### src/rtl/arp_tx_if.sv
// ARP transmit word stream: 32-bit payload words under valid/ready.
interface arp_tx_if;
    logic [31:0] tx_data;
    logic        tx_valid;
    logic        tx_ready;
    logic        tx_last;

    modport master (output tx_data, output tx_valid, output tx_last, input tx_ready);
    modport slave  (input tx_data, input tx_valid, input tx_last, output tx_ready);
endinterface

### src/rtl/arp_tx_sched.sv
// ARP transmit scheduler: round-robin between request and reply sources,
// serialises the 7-word ARP payload and aborts frames stalled too long.
module arp_tx_sched #(
    parameter logic [15:0] HW_TYPE    = 16'h0001,
    parameter logic [15:0] PROTO_TYPE = 16'h0800,
    parameter logic [7:0]  HW_LEN     = 8'd6,
    parameter logic [7:0]  PRO_LEN    = 8'd4,
    parameter int unsigned STALL_MAX  = 64
) (
    input  logic        clk,
    input  logic        rst_n,
    input  logic [47:0] local_mac,
    input  logic [31:0] local_ip,
    input  logic        req_valid,
    input  logic [31:0] req_target_ip,
    output logic        req_ready,
    input  logic        rep_valid,
    input  logic [47:0] rep_target_mac,
    input  logic [31:0] rep_target_ip,
    output logic        rep_ready,
    arp_tx_if.master    tx,
    output logic        busy,
    output logic        grant_src,
    output logic        done,
    output logic        abort
);
    localparam int unsigned IDX_W = 3;
    localparam int unsigned CNT_W = $clog2(STALL_MAX + 1);
    localparam logic [IDX_W-1:0] LAST_IDX  = IDX_W'(6);
    localparam logic [CNT_W-1:0] STALL_LIM = CNT_W'(STALL_MAX - 1);

    typedef enum logic {IDLE, SEND} state_t;

    state_t             state_q, state_d;
    logic [IDX_W-1:0]   idx_q, idx_d;
    logic [CNT_W-1:0]   stall_q, stall_d;
    logic               grant_q, grant_d;
    logic [47:0]        smac_q, smac_d;
    logic [31:0]        sip_q, sip_d;
    logic [47:0]        tmac_q, tmac_d;
    logic [31:0]        tip_q, tip_d;
    logic               done_q, done_d;
    logic               abort_q, abort_d;
    logic [15:0]        opcode;
    logic [31:0]        word;
    logic               sending;

    // State and latched frame fields.
    always_ff @(posedge clk or negedge rst_n) begin
        if (!rst_n) begin
            state_q <= IDLE;
            idx_q   <= '0;
            stall_q <= '0;
            grant_q <= 1'b0;
            smac_q  <= '0;
            sip_q   <= '0;
            tmac_q  <= '0;
            tip_q   <= '0;
            done_q  <= 1'b0;
            abort_q <= 1'b0;
        end else begin
            state_q <= state_d;
            idx_q   <= idx_d;
            stall_q <= stall_d;
            grant_q <= grant_d;
            smac_q  <= smac_d;
            sip_q   <= sip_d;
            tmac_q  <= tmac_d;
            tip_q   <= tip_d;
            done_q  <= done_d;
            abort_q <= abort_d;
        end
    end

    // Arbitration, word sequencing and stall watchdog.
    always_comb begin
        state_d   = state_q;
        idx_d     = idx_q;
        stall_d   = stall_q;
        grant_d   = grant_q;
        smac_d    = smac_q;
        sip_d     = sip_q;
        tmac_d    = tmac_q;
        tip_d     = tip_q;
        done_d    = 1'b0;
        abort_d   = 1'b0;
        req_ready = 1'b0;
        rep_ready = 1'b0;
        case (state_q)
            IDLE: begin
                idx_d   = '0;
                stall_d = '0;
                // On a tie the source that did not win last time goes next.
                if (req_valid && rep_valid) begin
                    rep_ready = ~grant_q;
                    req_ready = grant_q;
                end else begin
                    req_ready = req_valid;
                    rep_ready = rep_valid;
                end
                if ((req_valid && req_ready) || (rep_valid && rep_ready)) begin
                    state_d = SEND;
                    grant_d = rep_valid && rep_ready;
                    smac_d  = local_mac;
                    sip_d   = local_ip;
                    tmac_d  = grant_d ? rep_target_mac : 48'h0;
                    tip_d   = grant_d ? rep_target_ip : req_target_ip;
                end
            end
            SEND: begin
                if (tx.tx_ready) begin
                    stall_d = '0;
                    if (idx_q == LAST_IDX) begin
                        state_d = IDLE;
                        idx_d   = '0;
                        done_d  = 1'b1;
                    end else begin
                        idx_d = idx_q + IDX_W'(1);
                    end
                end else if (stall_q == STALL_LIM) begin
                    state_d = IDLE;
                    idx_d   = '0;
                    stall_d = '0;
                    abort_d = 1'b1;
                end else begin
                    stall_d = stall_q + CNT_W'(1);
                end
            end
        endcase
    end

    assign opcode = grant_q ? 16'd2 : 16'd1;

    // Payload word selected by the current index.
    always_comb begin
        word = tip_q;
        case (idx_q)
            3'd0:    word = {HW_TYPE, PROTO_TYPE};
            3'd1:    word = {HW_LEN, PRO_LEN, opcode};
            3'd2:    word = smac_q[47:16];
            3'd3:    word = {smac_q[15:0], sip_q[31:16]};
            3'd4:    word = {sip_q[15:0], tmac_q[47:32]};
            3'd5:    word = tmac_q[31:0];
            default: word = tip_q;
        endcase
    end

    assign sending     = (state_q == SEND);
    assign tx.tx_valid = sending;
    assign tx.tx_last  = sending && (idx_q == LAST_IDX);
    assign tx.tx_data  = sending ? word : 32'h0;
    assign busy        = sending;
    assign grant_src   = grant_q;
    assign done        = done_q;
    assign abort       = abort_q;
endmodule
### src/flat_wrapper.sv
// flat-port wrapper written by rule: the top's interface ports become plain ports
module arp_tx_sched_flat 
#(
    parameter logic [15:0] HW_TYPE    = 16'h0001,
    parameter logic [15:0] PROTO_TYPE = 16'h0800,
    parameter logic [7:0]  HW_LEN     = 8'd6,
    parameter logic [7:0]  PRO_LEN    = 8'd4,
    parameter int unsigned STALL_MAX  = 64
)
  (clk, rst_n, local_mac, local_ip, req_valid, req_target_ip, req_ready, rep_valid, rep_target_mac, rep_target_ip, rep_ready, busy, grant_src, done, abort, tx_tx_data, tx_tx_valid, tx_tx_last, tx_tx_ready);
  arp_tx_if tx_i ();
  input  logic clk;
  input  logic rst_n;
  input  logic [47:0] local_mac;
  input  logic [31:0] local_ip;
  input  logic req_valid;
  input  logic [31:0] req_target_ip;
  output logic req_ready;
  input  logic rep_valid;
  input  logic [47:0] rep_target_mac;
  input  logic [31:0] rep_target_ip;
  output logic rep_ready;
  output logic busy;
  output logic grant_src;
  output logic done;
  output logic abort;
  output wire logic [$bits(tx_i.tx_data)-1:0] tx_tx_data;
  output wire logic [$bits(tx_i.tx_valid)-1:0] tx_tx_valid;
  output wire logic [$bits(tx_i.tx_last)-1:0] tx_tx_last;
  input wire logic [$bits(tx_i.tx_ready)-1:0] tx_tx_ready;
  assign tx_tx_data = tx_i.tx_data;
  assign tx_tx_valid = tx_i.tx_valid;
  assign tx_tx_last = tx_i.tx_last;
  assign tx_i.tx_ready = tx_tx_ready;
  arp_tx_sched #(.HW_TYPE(HW_TYPE), .PROTO_TYPE(PROTO_TYPE), .HW_LEN(HW_LEN), .PRO_LEN(PRO_LEN), .STALL_MAX(STALL_MAX)) u_core (.clk(clk), .rst_n(rst_n), .local_mac(local_mac), .local_ip(local_ip), .req_valid(req_valid), .req_target_ip(req_target_ip), .req_ready(req_ready), .rep_valid(rep_valid), .rep_target_mac(rep_target_mac), .rep_target_ip(rep_target_ip), .rep_ready(rep_ready), .tx(tx_i), .busy(busy), .grant_src(grant_src), .done(done), .abort(abort));
endmodule
### config.mk
export PLATFORM = asap7
export DESIGN_NAME = arp_tx_sched_flat
export DESIGN_NICKNAME = d
export VERILOG_FILES = /design/src/rtl/arp_tx_if.sv /design/src/rtl/arp_tx_sched.sv /design/src/flat_wrapper.sv
export SDC_FILE = /design/constraint.sdc
export NUM_CORES = 1
export LEC_CHECK = 0
export BUFFER_PORTS_ARGS = -buffer_cell BUFx4_ASAP7_75t_R
export CORE_AREA = 1 1 17.5 17.7
export CORNER = TC
export CTS_CLUSTER_DIAMETER = 30
export CTS_CLUSTER_SIZE = 40
export DETAILED_ROUTE_END_ITERATION = 10
export DIE_AREA = 0 0 18.5 18.7
export PLACE_DENSITY = 0.88
export RECOVER_POWER = 100
export SLEW_MARGIN = 15
export SYNTH_ARGS = -nofsm -noshare
export SYNTH_HDL_FRONTEND = slang
export SYNTH_SLANG_ARGS = --single-unit
### constraint.sdc
# times in ps, capacitances in fF
create_clock -name clk -period 250 [get_ports clk]
set_clock_uncertainty 20 [all_clocks]
set_input_delay 37.5 -clock clk [delete_from_list [all_inputs] [get_ports clk]]
set_output_delay 37.5 -clock clk [all_outputs]
set_load 0.5 [all_outputs]
==> flow_summary.ini <==
[run_status]
status = complete, but fails checks
violations = max-slew violations, negative setup slack

[synth]
syn_avg_cell_area_um2 = 0.154
synth_area_leaders = DFFASRHQNx1 (49%), AO21x1 (9.7%), NOR2x1 (5.4%)
synth_cells = 871
synth_seq_cells = 174
synth_top_area_share_pct = 49.3
ys_types = 32
syn_area_um2 = 134
seq_area_frac_synth_pct = 49.3
yosysTopAreaCell = DFFASRHQNx1
synth_warnings = 1

[route]
vias_per_cell = 7.68
ant_nets = 0
vias = 15000
drt_first_pass_iters = 5
wl_m3_um = 2790
drc = 0
wl_per_cell_um = 2.95
wl_m4_um = 1070
m2_length_um = 1500
routed_wirelength_um = 5740
drt_iter0_markers = 494

[placement]
placed_area_um2 = 168
routabilityCongestion = 0.582
dp_hpwl_um = 2630
portBuffers = 236

[timing]
report.final.slew_viol_count = 8
fmax_mhz = 2490
rsz0062_at_grt = yes
finalSetupViolations = 209
hold_ws_ps = 1.73
period_share_pct = 160
worst_pin_slew_ps = 322
final_hold_viol_count = 0
maxSlewHeadroom_pct = -0.696
postLayoutSetupSlackWorst_ps = -151
period_minus_slack_ps = 401

[global_route]
grt_max_degree = 64
grt-ovfl-total = 0
grt_pass1_wl_um = 6890
grt_pass1_vias = 12100
grt_usage_pct = 16.0

[cells_and_area]
multi_input_area_um2 = 62.5
antennaDiodeCount = 0
nets = 2008
fin_util_pct = 84.4
design_area_um2 = 229
seqCellArea_um2 = 66.0
filler_cell_count = 780
syn2layout_area_growth_pct = 71.1
drive_gt1_share_pct = 62.2

[setup_path]
critPathCaptureType = output pin
slowest_delay_ps = 66
crit_path_start_kind = flip-flop
path_class = reg -> out
critical_path_required_ps = 193
critPathMostFrequentCell = BUFx6f
arrival_ps = 343
crit_path_top_delay_cell = DFFASRHQNx1
ff2ff_setup_slack_ps = -64
critPathMaxFanout = 6
cp_cell_sequence = BUFx6f -> OR3x2 -> BUFx6f -> OA21x2 -> AOI221x1 -> BUFx4f

[power_and_ir_drop]
max-vdd-ir-drop_mv = 13.6
power.density_mw_per_mm2 = 20500
leakagePower_uw = 0.199

[die]
placementRows = 61
core_area_um2 = 271
die_y_um = 18.7
initial_core_util_pct = 49.3
die_area_um2 = 346
ioPinCount = 237
die-width_um = 18.5

[cts]
cts.sinks = 174
clk_pin_slew_ps = 20
cts_tree = done
h-tree-depth = 4
cts_root_buffer = BUFx4
cts_buffers = 17
clockBufferDepth = 2
clock_latency_ps = 91

[run]
drv_cap = 0

[worst_hold_path]
hp-class = in -> reg
path summary, 6_finish.rpt:
check	startpoint	to	cells past startpoint
hold / removal	rep_target_ip[17]	u_core.tip_q[17]$_DFFE_PN0P_	4
min in group asynchronous	rst_n	u_core.sip_q[5]$_DFFE_PN0P_	5
hold reg to reg	u_core.stall_q[6]$_DFF_PN0_	u_core.abort$_DFF_PN0_	1
setup / recovery	u_core.idx_q[0]$_DFFE_PN0P_	tx_tx_data[1]	6
max in group asynchronous	rst_n	u_core.tip_q[29]$_DFFE_PN0P_	6
setup reg to reg	u_core.busy$_DFF_PN0_	u_core.smac_q[15]$_DFFE_PN0P_	7
per-layer routing:
metal / part of all wire [%] / GRT usage [%] / vias up
M1: - / - / 4748
M2: 26 / 35.0 / 7742
M3: 49 / 32.6 / 2070
M4: 19 / 6.04 / 375
M5: 6.4 / 5.12 / 12
M6: 0.035 / 0 / 8
M7: 0.23 / 0 / -
registers in the layout, indices dropped and copies added, names as in the netlist:
signal	flops
u_core.done	1
u_core.abort	1
u_core.smac_q	48
u_core.tmac_q	48
u_core.idx_q	3
u_core.sip_q	32
u_core.stall_q	7
u_core.tip_q	32
u_core.busy	1
u_core.grant_src	1
per-stage QoR:
stage,setup slack (ps),total power [µW],TNS (ps),cells
after global placement,-43.9,3090,-1224,1386
after floorplan,-15.3,2750,-300,1044
after CTS,-134,4210,-8944,1774
final,-151,4700,-12125,1946
after global routing,-158,4760,-12311,1946
after detailed placement,-48.5,3110,-1305,1386
worst max-delay path, delay by kind of cell (launching register included):
kind | cells | cell delay [ps]
AO/OA/AOI/OAI | 2 | 51
buffers and inverters | 3 | 81
flip-flops | 1 | 66
AND/OR/NAND/NOR | 1 | 50
final cells by class:
| class | instances | share of cell area, % |
|---|---|---|
| tie | 174 | 3.32 |
| clock inverter | 14 | 1.34 |
| inverter | 62 | 1.23 |
| sequential | 174 | 28.8 |
| clock buffer | 18 | 1.56 |
| multi-input combinational | 556 | 27.3 |
| tap | 122 | 1.55 |
| timing repair buffer | 826 | 34.9 |
cells by family after synthesis:
logic type / count (synthesis) / share of synthesized area, %
AOI/OAI and AO/OA: 367 / 30.1
xor gates and xnor gates: 1 / 0.120
buffers and inverters: 141 / 8.18
DFF: 174 / 49.3
other: 1 / 0.0327
and+or+nand+nor: 187 / 12.3
cells in the final DEF, fill, tap and decap left out, types with 3 or more instances in the layout:
cell	n
BUFx2	457
BUFx4	206
DFFASRHQNx1	174
TIEHIx1	174
AO21x1	149
BUFx6f	77
OA21x2	63
NOR2x2	59
INVx1	57
OAI22x1	48
AO22x2	46
OA211x2	39
BUFx3	39
AND2x2	31
BUFx12f	30
NOR2x1	23
NAND2x1	23
NAND2x2	20
BUFx10	20
BUFx4f	12
OR3x1	9
AND3x1	8
AOI221x1	5
OAI21x1	5
INVx2	4
OR2x2	4
AO32x1	4
OR4x1	3
AND2x4	3
AO22x1	3
INVx5	3
CKINVDCx5p33	3
power breakdown:
| group | switching (µW) | internal (µW) | total, µW |
|---|---|---|---|
| Clock | 391 | 339 | 730 |
| Sequential | 408 | 1260 | 1670 |
| Combinational | 993 | 1310 | 2310 |
| Total | 1790 | 2910 | 4700 |
Yosys cell counts, drive strengths merged:
| master | count |
|---|---|
| OA211 | 39 |
| BUF | 79 |
| AO21 | 149 |
| AOI221 | 5 |
| OR2 | 4 |
| OR3 | 11 |
| OA222 | 1 |
| INV | 62 |
| AO32 | 4 |
| OA21 | 63 |
| AO22 | 49 |
| XOR2 | 1 |
| DFFASRHQN | 174 |
| OAI22 | 48 |
| OAI21 | 4 |
| OR4 | 3 |
| NAND2 | 43 |
| OA22 | 1 |
| OR5 | 1 |
| AND3 | 9 |
| NOR2 | 82 |
| TIEHI | 1 |
| AO221 | 2 |
| AOI21 | 2 |
| AND2 | 34 |
timing repair:
action                     4_1_cts  5_1_grt
gates cloned                    37        8
pin swaps                       60       30
setup endpoints to repair      102      203
setup buffers                   23       18
hold endpoints to repair       348      143
hold buffers                   297      155
gates resized for setup        186      160
(Power assumes the default switching activity.)
